## src/rtl/seg_scan_driver.sv

```systemverilog
// Multiplexed 7-segment scan driver: shadow codes, dead-time anode scan, BCD/hex decode.
// Optional leading-zero blanking when SEG_LZ_BLANK_EN is defined.
module seg_scan_driver #(
    parameter int DIGITS   = 4,
    parameter int SCAN_DIV = 50000,
    parameter int DEAD     = 2,
    parameter int HEX_MODE = 0
) (
    input  logic                clk,
    input  logic                rst_n,
    input  logic                en,
    input  logic                load,
    input  logic [4*DIGITS-1:0] digits_in,
    input  logic [DIGITS-1:0]   dp_in,
    output logic [6:0]          seg,
    output logic                dp_n,
    output logic [DIGITS-1:0]   an_n,
    output logic                frame_tick
);

    localparam int IW = (DIGITS > 1) ? $clog2(DIGITS) : 1;
    localparam int PW = $clog2(SCAN_DIV);
    localparam logic [IW-1:0] LAST_IDX   = IW'(DIGITS - 1);
    localparam logic [PW-1:0] LAST_PRESC = PW'(SCAN_DIV - 1);
    localparam logic [PW-1:0] DEAD_END   = PW'(DEAD);

    logic [IW-1:0]            idx_q, idx_d;
    logic [PW-1:0]            presc_q, presc_d;
    logic [DIGITS-1:0][3:0]   dig_q, dig_d;
    logic [DIGITS-1:0]        dp_q, dp_d;
    logic [6:0]               seg_q, seg_d;
    logic                     dp_n_q, dp_n_d;
    logic [DIGITS-1:0]        an_n_q, an_n_d;
    logic                     tick_q, tick_d;
    logic [DIGITS-1:0]        sel;
    logic [DIGITS-1:0]        blank;

    function automatic logic [6:0] decode(input logic [3:0] code);
        logic [6:0] s;
        case (code)
            4'h0:    s = 7'b0000001;
            4'h1:    s = 7'b1001111;
            4'h2:    s = 7'b0010010;
            4'h3:    s = 7'b0000110;
            4'h4:    s = 7'b1001100;
            4'h5:    s = 7'b0100100;
            4'h6:    s = 7'b0100000;
            4'h7:    s = 7'b0001111;
            4'h8:    s = 7'b0000000;
            4'h9:    s = 7'b0000100;
            4'hA:    s = 7'b0001000;
            4'hB:    s = 7'b1100000;
            4'hC:    s = 7'b0110001;
            4'hD:    s = 7'b1000010;
            4'hE:    s = 7'b0110000;
            default: s = 7'b0111000;
        endcase
        if (HEX_MODE == 0 && code > 4'h9) s = 7'b1111111;
        return s;
    endfunction

`ifdef SEG_LZ_BLANK_EN
    // A digit blanks when it and everything above it is zero; digit 0 never does.
    always_comb begin
        logic zero_run;
        zero_run = 1'b1;
        blank    = '0;
        for (int k = DIGITS - 1; k > 0; k--) begin
            zero_run = zero_run & (dig_q[k] == 4'h0);
            blank[k] = zero_run;
        end
    end
`else
    assign blank = '0;
`endif

    always_comb begin
        idx_d   = idx_q;
        presc_d = presc_q;
        dig_d   = load ? digits_in : dig_q;
        dp_d    = load ? dp_in : dp_q;
        seg_d   = 7'b1111111;
        dp_n_d  = 1'b1;
        an_n_d  = '1;
        tick_d  = 1'b0;
        sel     = '0;
        sel[idx_q] = 1'b1;
        if (en) begin
            if (presc_q == LAST_PRESC) begin
                presc_d = '0;
                tick_d  = (idx_q == LAST_IDX);
                idx_d   = (idx_q == LAST_IDX) ? '0 : idx_q + 1'b1;
            end else begin
                presc_d = presc_q + 1'b1;
            end
            if (presc_q >= DEAD_END) begin
                an_n_d = ~sel;
                seg_d  = blank[idx_q] ? 7'b1111111 : decode(dig_q[idx_q]);
                dp_n_d = ~dp_q[idx_q];
            end
        end
    end

    always_ff @(posedge clk) begin
        if (!rst_n) begin
            idx_q   <= '0;
            presc_q <= '0;
            dig_q   <= '0;
            dp_q    <= '0;
            seg_q   <= 7'b1111111;
            dp_n_q  <= 1'b1;
            an_n_q  <= '1;
            tick_q  <= 1'b0;
        end else begin
            idx_q   <= idx_d;
            presc_q <= presc_d;
            dig_q   <= dig_d;
            dp_q    <= dp_d;
            seg_q   <= seg_d;
            dp_n_q  <= dp_n_d;
            an_n_q  <= an_n_d;
            tick_q  <= tick_d;
        end
    end

    assign seg        = seg_q;
    assign dp_n       = dp_n_q;
    assign an_n       = an_n_q;
    assign frame_tick = tick_q;

endmodule
```

## config.mk

```make
export PLATFORM = asap7
export DESIGN_NAME = seg_scan_driver
export DESIGN_NICKNAME = d
export VERILOG_FILES = /design/src/rtl/seg_scan_driver.sv
export SDC_FILE = /design/constraint.sdc
export NUM_CORES = 1
export LEC_CHECK = 0
export BUFFER_PORTS_ARGS = -buffer_cell BUFx2_ASAP7_75t_R
export CORE_ASPECT_RATIO = 1.4
export CORE_MARGIN = 1.5
export CORE_UTILIZATION = 47
export CORNER = WC
export CTS_CLUSTER_SIZE = 10
export DETAILED_ROUTE_END_ITERATION = 10
export HOLD_SLACK_MARGIN = 10.0
export PLACE_DENSITY = 0.69
export SLEW_MARGIN = 20
export SYNTH_ARGS = -nofsm -noshare
export SYNTH_HDL_FRONTEND = slang
export SYNTH_SLANG_ARGS = --single-unit
export TNS_END_PERCENT = 50
```

## constraint.sdc

```tcl
# times in ps, capacitances in fF
create_clock -name clk -period 460 [get_ports clk]
set_input_delay 92 -clock clk [delete_from_list [all_inputs] [get_ports clk]]
set_output_delay 92 -clock clk [all_outputs]
set_load 5 [all_outputs]
```

# --- Yosys cells after proc, flatten, opt, wreduce, memory -nomap -nowiden ---
# Memories as Yosys holds them, arrays and structs flattened. A register that Yosys moved wholly into a read port is not among the register bits.
# Cells that the tools add are included.
classes:
  n_reduce_logical: 5
  n_bitwise: 5
  mux: 10
  n_eq_ne: 2
  add_sub_neg: 2
  magnitude_cmp: 4
ops:
  columns: ["cell", "count"]
  rows:
  - ["16-bit by 1-bit adder with 16-bit output, second input constant", 1]
  - ["16-bit equality test, second input constant", 1]
  - ["16-bit by 2-bit >= comparator with 1-bit output, second input constant", 1]
  - ["16-bit two-way mux", 1]
  - ["4-bit binary-select mux with 2-bit select", 1]
  - ["3-bit AND reduction", 2]
  - ["5-bit OR reduction", 1]
  - ["1-bit binary-select mux with 2-bit select", 2]
  - ["4-bit greater-than comparator, second input constant", 1]
  - ["4-bit two-way mux", 1]
  - ["1-bit inverter", 4]
  - ["4-bit inverter", 1]
  - ["2-bit by 3-bit < comparator with 1-bit output, second input constant", 1]
  - ["1-bit two-way mux", 3]
  - ["2-bit by 1-bit adder with 2-bit output, second input constant", 1]
  - ["1-bit demux with 2-bit select", 1]
  - ["2-bit equality test, second input constant", 1]
  - ["2-bit by 1-bit >= comparator with 1-bit output, second input constant", 1]
  - ["2-bit two-way mux", 1]
  - ["2-bit AND reduction", 1]
  - ["1-bit logical AND", 1]
word_totals:
  mem_bits_ro: 112
  register_bits: 44
  memories: 1
  in_bits: 24
  word_cells: 39
  out_inout_bits: 13
mem_list:
  columns: ["memory", "words", "word_bits", "rd", "rd_clocked_by_memory_dff", "wr", "line", "text"]
  rows:
  - ["(name not given)", 16, 7, 1, 1, 0, "40", "case (code)"]

# --- Longest topological paths before layout ---
# Gate-level depths: netlist of run 1.
depth:
  word_depth: 5
  depth_mapped: 7
  ltp_nobuf: 5

# --- Least setup slack after synthesis of run 1 ---
# Ideal clock, no wire load.
synth_path:
  path_type: "reg-to-reg"
  start: "register presc_q[8]"
  end: "register presc_q[15]"
  setup_ps: 27.5
  required_ps: 432.5
  period_less_slack_ps: 434.5
  path_slack_ps: 25.5
  path_buffers: 1
  path_stages_with_launch: 7
  arrival_time_ps: 407.0
  cell_sequence: "DFFHQNx1 -> BUFx6f -> OR5x1 -> OR3x1 -> OR5x1 -> XOR2x2 -> AND2x4"
synth_between:
  elab_chain_cells: 2
  word_cells_on_any_way: 3
  classes_between: "1 x add/sub; 1 x eq/ne; 1 x mux"
synth_lines:
  columns: ["element", "line", "text"]
  rows:
  - ["start: declaration", "28", "logic [PW-1:0] presc_q, presc_d;"]
  - ["start signal: assignment", "116", "presc_q <= presc_d;"]
  - ["16-bit by 1-bit adder with 16-bit output or 16-bit equality test (tied branches)", "94, 89", null]
  - ["16-bit two-way mux *", "89", "if (presc_q == LAST_PRESC) begin"]
# Mark *: on every way between the ends. The rest lies on a longest branch, timed or not.
# A chain may end at the register's enable or synchronous reset.

# --- Final worst setup path of run 1 ---
layout_path:
  start: "register presc_q[3]"
  end: "register presc_q[15]"
# Same word-level chain as after synthesis.

==> run metrics, run 1 <==
library cells used by synthesis=28; CTS Sinks=51; vias in the first global route=2198; Pleak=481 nW; Routed M4 length=33 um; share of cells above drive strength 1=40.1%; Core ar.=76.5 um^2; Routed WL=569 um; Clk pwr share=32.6%; Die Ht=13.5 um; Seq cells post-synth=51; CP Capture Type=register; Fin Setup TNS=0 ps; WL M3=298 um; most common cell after layout, fill and taps aside=BUFx2; unrepaired setup endpoints after global routing=no; final worst slack=27.0 ps; Slew HR=61.7%; DR WL/cell=1.51 um; Max VDD drop=1.76 mV; Final setup viols=0; Overflow after GRT=0; sw frac=23.2%; TritonRoute pass-1 iters=3; TritonCTS clock tree=done; die area=141 um^2; clock skew=9.17 ps; Synth async-reset ratio=0%; PD cells=4870 nW/um^2; post-DP HPWL=452 um; Setup CP Type=register to register; Seq/Total Area, Yosys=40.5%; CP Max Fanout=8; Setup Fix Bufs, Post-CTS=0; post-place setup slack=27.6 ps; crit start category=register; Root Driver=BUFx2; Die Wd=10.5 um; Arrival @ worst endpoint=502 ps; max-cap viol count=0; Fin. Hold Viols=0; NetSw=0.0458 mW; number of diodes=0; hold buffer count at CTS=0; most frequent cells in the layout=52 x BUFx2, 51 x DFFHQNx1, 35 x NAND2x1; routability congestion estimate=0.556; largest net degree at the start of global routing=23; worst endpoint required time=529 ps; combinational fraction of design power=11.9%; Syn Std Cell Area=36.7 um^2; top cell type's share of synthesized area=40.5%; detailed-route via count=2290; post-synth top area cell=DFFHQNx1; standard-cell rows=38; Clock transition at path regs=71 ps; clk buf depth=2; top cells by area, synth=DFFHQNx1 41%, OA211x2 8.6%, NAND2x1 8.3%, BUFx2 6.8%, OR3x1 3.1%; Mapped Nets=308; sequential share of power=55.5%; Final Max Slew Viols=0; Fmax=2.31 GHz; first-pass GRT wire length=925 um; Hold Worst Slack=41.1 ps; Buffers on Ports=36; gr usage total=5.02%; Initial Util=48.0%; Mean Syn Cell Area=0.129 um^2; outcome=completed; WL M2=204 um; later-pin clock latency in the skew report=87 ps; TritonCTS buffer count=5; Worst-Margin Slew=123 ps; P&R area growth vs syn=10.5%; PostCTS Resize Cnt=0; Syn Inst Count=284; Final period util=94.1%; Pint=0.151 mW; H-tree depth=2; DRT iter0 DRCs=46; worst min path class=input port to register; # IOs=37; Final #Nets=325; Synth Warn #=1; min cycle time layout=433 ps; Synth Flop Type=DFFHQNx1; DRT antenna net count=0; Remaining DRCs=0; Vias/cell=6.06
## path summary, 6_finish.rpt
kind / endpoint / startpoint / cells after the start / slack (ps)
setup reg to reg: presc_q[15] / presc_q[3] / 5 / 27
hold / removal: dig_q[1] / digits_in[1] / 2 / 41
setup / recovery: presc_q[15] / presc_q[3] / 5 / 27
hold reg to reg: presc_q[5] / presc_q[5] / 2 / 99
## power groups by stage
| stage | clock network, mW | registers, mW | logic (mW) |
|---|---|---|---|
| 2_1_floorplan | 0 | 0.114 | 0.0223 |
| 6_report | 0.0643 | 0.110 | 0.0235 |
| 3_5_place_dp | 0 | 0.114 | 0.0236 |
| 4_1_cts | 0.0659 | 0.110 | 0.0237 |
| 3_3_place_gp | 0 | 0.114 | 0.0235 |
| 5_1_grt | 0.0681 | 0.110 | 0.0249 |
## sequential cells by signal, summed over array words and instances, names as in the netlist
name and cells:
an_n 4, dp_q 4, idx_q 2, dig_q 16, seg 7, presc_q 16, dp_n 1, frame_tick 1
## per-stage QoR
step	power (mW)	cells	area (um^2)	utilization (%)
2_1_floorplan	0.136	284	36.7	-
3_3_place_gp	0.137	370	39.5	51.6
3_5_place_dp	0.137	370	39.5	51.6
4_1_cts	0.199	378	40.5	53.0
5_1_grt	0.203	378	40.5	53.0
6_report	0.197	378	40.5	53.0
## area by class of cell
| class | instances | area, um^2 |
|---|---|---|
| Clock buffer | 8 | 1.04 |
| Fill cell | 417 | 35.9 |
| Sequential cell | 51 | 14.9 |
| Multi-Input combinational cell | 167 | 17.5 |
| Timing Repair Buffer | 49 | 3.66 |
| Tap cell | 76 | 2.22 |
| Inverter | 27 | 1.22 |
## logic make-up (layout without fill, tap and decap cells)
kind of cell	Yosys count	after routing	share of synthesized area [%]
buf+inv	66	84	11.7
flops	51	51	40.5
simple gates	101	101	25.2
xor+xnor	8	8	3.50
compound gates	58	58	19.1
## cell usage after synthesis (2+ instances only)
| library cell | count |
|---|---|
| AO21x1 | 12 |
| OAI22x1 | 4 |
| INVx1 | 25 |
| OR4x1 | 9 |
| NAND2x1 | 35 |
| BUFx6f | 3 |
| DFFHQNx1 | 51 |
| AND3x1 | 12 |
| OA21x2 | 2 |
| OA211x2 | 27 |
| OR3x1 | 13 |
| AO211x2 | 3 |
| NOR2x1 | 3 |
| OR5x1 | 5 |
| AOI211x1 | 2 |
| AND2x2 | 12 |
| OR2x2 | 8 |
| XNOR2x2 | 2 |
| AND4x1 | 2 |
| OAI21x1 | 6 |
| INVx2 | 2 |
| BUFx2 | 34 |
| BUFx3 | 2 |
| XOR2x2 | 6 |
## metal layers
layer / vias to the layer above / part of all wire [%] / global-route usage, %
M7: - / 0 / 0
M6: 0 / 0 / 0
M5: 0 / 5.6 / 2.31
M4: 25 / 5.8 / 1.80
M3: 79 / 52 / 11.3
M2: 1206 / 36 / 8.88
M1: 980 / - / -
## critical path: stages (launching register included)
cell and delay (ps):
DFFHQNx1 105, OR2x2 48, OR4x1 91, OR5x1 89, XOR2x2 57, AND2x4 26
(Power assumes the default switching activity.)
==> inputs of run 2 (changes only) <==
==> constraint.sdc (replaced) <==
# times in ps, capacitances in fF
create_clock -name clk -period 460 [get_ports clk]
set_input_delay 0 -clock clk [delete_from_list [all_inputs] [get_ports clk]]
set_output_delay 0 -clock clk [all_outputs]
set_load 5 [all_outputs]
==> run 2 against run 1 <==
  * Final cell count grew 18%
  * Clock skew grew 1.7 ps
  * Global-route usage grew 0.63 points
==> run metrics, run 2 (synthesized netlist as in run 1, its figures left out) <==
outcome=completed (unchanged); Vias/cell=5.89 (was 6.06); clk buf depth=2 (unchanged); post-DP HPWL=462 um (was 452 um); standard-cell rows=38 (unchanged); CP Capture Type=register (unchanged); NetSw=0.0480 mW (was 0.0458 mW); Max VDD drop=1.52 mV (was 1.76 mV); DRT antenna net count=0 (unchanged); TritonCTS buffer count=5 (unchanged); Fin. Hold Viols=0 (unchanged); clock skew=10.9 ps (was 9.17 ps); DR WL/cell=1.42 um (was 1.51 um); Clk pwr share=23.9% (was 32.6%); DP Area=39.3 um^2 (was 39.5 um^2); Final Max Slew Viols=0 (unchanged); Remaining DRCs=0 (unchanged); Slew HR=66.2% (was 61.7%); DRT iter0 DRCs=56 (was 46); first-pass GRT wire length=1050 um (was 925 um); Overflow after GRT=0 (unchanged); combinational fraction of design power=17.3% (was 11.9%); Buffers on Ports=36 (unchanged); max-cap viol count=0 (unchanged); # IOs=37 (unchanged); Arrival @ worst endpoint=501 ps (was 502 ps); Setup Fix Bufs, Post-CTS=0 (unchanged); final instance area=45.1 um^2 (was 40.5 um^2); Routed WL=631 um (was 569 um); Clock transition at path regs=65 ps (was 71 ps); P&R area growth vs syn=23.1% (was 10.5%); most common cell after layout, fill and taps aside=BUFx2 (unchanged); later-pin clock latency in the skew report=88 ps (was 87 ps); gr usage total=5.64% (was 5.02%); Pint=0.138 mW (was 0.151 mW); Fill cells=440 (was 417); H-tree depth=2 (unchanged); Initial Util=48.0% (unchanged); Final period util=93.6% (was 94.1%); worst endpoint required time=531 ps (was 529 ps); TritonRoute pass-1 iters=2 (was 3); die area=141 um^2 (unchanged); Fmax=2.32 GHz (was 2.31 GHz); Die Ht=13.5 um (unchanged); min cycle time layout=431 ps (was 433 ps); Fin Setup TNS=0 ps (unchanged); CP Max Fanout=8 (unchanged); PD cells=4130 nW/um^2 (was 4870 nW/um^2); routability congestion estimate=0.549 (was 0.556); Die Wd=10.5 um (unchanged); CTS Sinks=51 (unchanged); Core ar.=76.5 um^2 (unchanged); most frequent cells in the layout=119 x BUFx2, 51 x DFFHQNx1, 35 x NAND2x1 (was 52 x BUFx2, 51 x DFFHQNx1, 35 x NAND2x1); worst min path class=input port to register (unchanged); crit start category=register (unchanged); sw frac=25.8% (was 23.2%); Final setup viols=0 (unchanged); Setup CP Type=register to register (unchanged); largest net degree at the start of global routing=41 (was 23); Worst-Margin Slew=108 ps (was 123 ps); vias in the first global route=2613 (was 2198); detailed-route via count=2619 (was 2290); Pleak=548 nW (was 481 nW); share of cells above drive strength 1=50.9% (was 40.1%); TritonCTS clock tree=done (unchanged); Final #Nets=392 (was 325); Root Driver=BUFx2 (unchanged); number of diodes=0 (unchanged); unrepaired setup endpoints after global routing=no (unchanged); sequential share of power=58.9% (was 55.5%)
[run 2: cell count changes in the layout (fill, tap and decap cells not counted), sizes merged]
| cell | delta |
|---|---|
| INV | +2 |
| BUF | +65 |
[run 2: layout make-up]
| class | count | area (um^2) | area share, % |
|---|---|---|---|
| Tap cell | 76 | 2.22 | 4.91 |
| Clock inverter | 2 | 0.146 | 0.323 |
| Timing Repair Buffer | 116 | 8.73 | 19.3 |
| Inverter | 27 | 1.22 | 2.71 |
| Clock buffer | 6 | 0.437 | 0.969 |
| Multi-Input combinational cell | 167 | 17.5 | 38.8 |
| Sequential cell | 51 | 14.9 | 32.9 |
[run 2: layer usage]
metal	vias up	routed length, um	part of all wire, %	track usage (%)
M7	-	0	0	0
M6	0	0	0	0
M5	0	34	5.4	2.63
M4	26	33	5.2	1.74
M3	90	345	55	13.5
M2	1389	218	35	9.35
M1	1114	-	-	-
[run 2: power groups by stage]
stage / clock network (mW) / registers (mW) / logic [mW]
2_1_floorplan: 0 / 0.114 / 0.0223
4_1_cts: 0.0455 / 0.110 / 0.0313
5_1_grt: 0.0477 / 0.110 / 0.0339
6_report: 0.0445 / 0.110 / 0.0322
3_5_place_dp: 0 / 0.114 / 0.0235
3_3_place_gp: 0 / 0.114 / 0.0234
[run 2: what timing repair did]
item,CTS,global route
hold buffers,65,1
hold endpoints to repair,24,4
resized for setup,0,0
[run 2: worst paths after layout]
kind | from | endpoint | slack, ps | cells past startpoint
max | presc_q[3] | presc_q[15] | 29 | 5
min reg2reg | presc_q[5] | presc_q[5] | 100 | 2
min | rst_n | presc_q[2] | 18 | 4
max reg2reg | presc_q[3] | presc_q[15] | 29 | 5
[run 2: stage by stage]
step           total power [mW]  setup WS [ps]  cells  hold WS, ps  utilization [%]
2_1_floorplan             0.136           25.5    284         20.7                -
3_3_place_gp              0.137           43.3    369         55.6             51.4
3_5_place_dp              0.137           38.8    369         55.9             51.4
4_1_cts                   0.187           30.3    442         13.2             58.4
5_1_grt                   0.192           19.0    445         11.5             59.0
6_report                  0.186           29.5    445         18.1             59.0
[run 2: critical path: stages (launching register included)]
cell      delay [ps]
DFFHQNx1         105
OR2x2             47
OR4x1             92
OR5x1             88
XOR2x2            57
AND2x4            27
==> inputs of run 3 (changes only) <==
Settings changed: CORE_UTILIZATION 47 to 58, PLACE_DENSITY 0.69 to 0.81.
==> run 3 against run 2 <==
  * Core utilization rose by 14 points
  * Count of clock-buffer cells in the layout did not move
  * Combinational power barely moved
  * Global-route usage rose by 1.3 points
  * Final cell count fell by 2.2%
  * First-iteration DRC count rose by 21%
==> run metrics, run 3 (synthesized netlist as in run 1, its figures left out) <==
Die Ht=12.4 um (was 13.5 um); standard-cell rows=34 (was 38); Setup CP Type=register to register (unchanged); Clock transition at path regs=66 ps (was 65 ps); H-tree depth=2 (unchanged); max-cap viol count=0 (unchanged); clock skew=11.0 ps (was 10.9 ps); Final period util=94.0% (was 93.6%); Max VDD drop=1.85 mV (was 1.52 mV); Routed WL=669 um (was 631 um); Worst-Margin Slew=102 ps (was 108 ps); Remaining DRCs=0 (unchanged); die area=121 um^2 (was 141 um^2); Die Wd=9.72 um (was 10.5 um); Pleak=554 nW (was 548 nW); first-pass GRT wire length=1100 um (was 1050 um); TritonCTS clock tree=done (unchanged); Fin Setup TNS=0 ps (unchanged); CTS Sinks=51 (unchanged); Slew HR=68.2% (was 66.2%); min cycle time layout=432 ps (was 431 ps); Final Max Slew Viols=0 (unchanged); Final setup viols=0 (unchanged); final instance area=45.1 um^2 (about the same); Fill cells=297 (was 440); Arrival @ worst endpoint=498 ps (was 501 ps); unrepaired setup endpoints after global routing=no (unchanged); outcome=completed (unchanged); Storage cell area=14.9 um^2 (unchanged); detailed-route via count=2691 (was 2619); DP Area=39.1 um^2 (was 39.3 um^2); CP Capture Type=register (unchanged); DRT antenna net count=0 (unchanged); PD cells=4460 nW/um^2 (was 4130 nW/um^2); worst min path class=input port to register (unchanged); DR WL/cell=1.54 um (was 1.42 um); # IOs=37 (unchanged); Root Driver=BUFx2 (unchanged); crit start category=register (unchanged); routability congestion estimate=0.545 (was 0.549); fin util=73.4% (was 59.0%); later-pin clock latency in the skew report=86 ps (was 88 ps); worst endpoint required time=526 ps (was 531 ps); Initial Util=59.7% (was 48.0%); multi-input combinational cell area=17.5 um^2 (unchanged); number of diodes=0 (unchanged); clk buf depth=2 (unchanged); vias in the first global route=2632 (was 2613); P&R area growth vs syn=23.0% (was 23.1%); Buffers on Ports=36 (unchanged); CP Max Fanout=6 (was 8); Setup Fix Bufs, Post-CTS=0 (unchanged); gr usage total=6.90% (was 5.64%); Overflow after GRT=0 (unchanged); DRT iter0 DRCs=68 (was 56); Vias/cell=6.19 (was 5.89); TritonCTS buffer count=5 (unchanged); hold buffer count at CTS=64 (was 65); Fin. Hold Viols=0 (unchanged); Fmax=2.31 GHz (was 2.32 GHz); share of cells above drive strength 1=50.7% (was 50.9%); most frequent cells in the layout=118 x BUFx2, 51 x DFFHQNx1, 35 x NAND2x1 (was 119 x BUFx2, 51 x DFFHQNx1, 35 x NAND2x1); Core ar.=61.5 um^2 (was 76.5 um^2); most common cell after layout, fill and taps aside=BUFx2 (unchanged); PostCTS Resize Cnt=0 (unchanged); TritonRoute pass-1 iters=4 (was 2); post-DP HPWL=462 um (about the same); Final #Nets=391 (was 392); largest net degree at the start of global routing=41 (unchanged)
-- run 3: routing by layer --
layer | global-route usage (%) | wire, um
M6 | 0 | 0
M4 | 1.94 | 46
M5 | 2.93 | 33
M3 | 15.9 | 363
M7 | 0 | 0
M2 | 12.5 | 226
-- run 3: worst paths after layout --
path / from / endpoint / slack, ps / cells after the start
max: presc_q[3] / presc_q[10] / 28 / 5
min: rst_n / idx_q[0] / 19 / 4
max reg2reg: presc_q[3] / presc_q[10] / 28 / 5
min reg2reg: presc_q[5] / presc_q[5] / 101 / 2
-- run 3: cell type report --
class	count	share of cell area, %
tap	68	4.40
inverter	27	2.71
clock buffer	6	1.78
multi-input combinational	167	38.8
clock inverter	1	0.162
timing repair buffer	115	19.2
sequential	51	33.0
-- run 3: metrics by stage --
step                      hold WS, ps  instances  power [mW]  setup WS (ps)
after floorplan                  20.7        284       0.136           25.5
after global placement           55.5        361       0.137           44.2
after detailed placement         55.8        361       0.137           38.2
after CTS                        13.5        432       0.200           27.8
after global routing             14.1        435       0.206           16.7
final                            18.7        435       0.201           27.6
-- run 3: power breakdown --
part           internal [mW]  switching, mW
sequential             0.107        0.00289
combinational         0.0189         0.0130
clock                 0.0267         0.0323
-- run 3: worst max-delay path, cell delays in order (launching register included) --
cell and delay (ps):
DFFHQNx1 106, OR2x2 47, OR5x1 98, OR5x1 82, XOR2x2 53, AND2x2 28
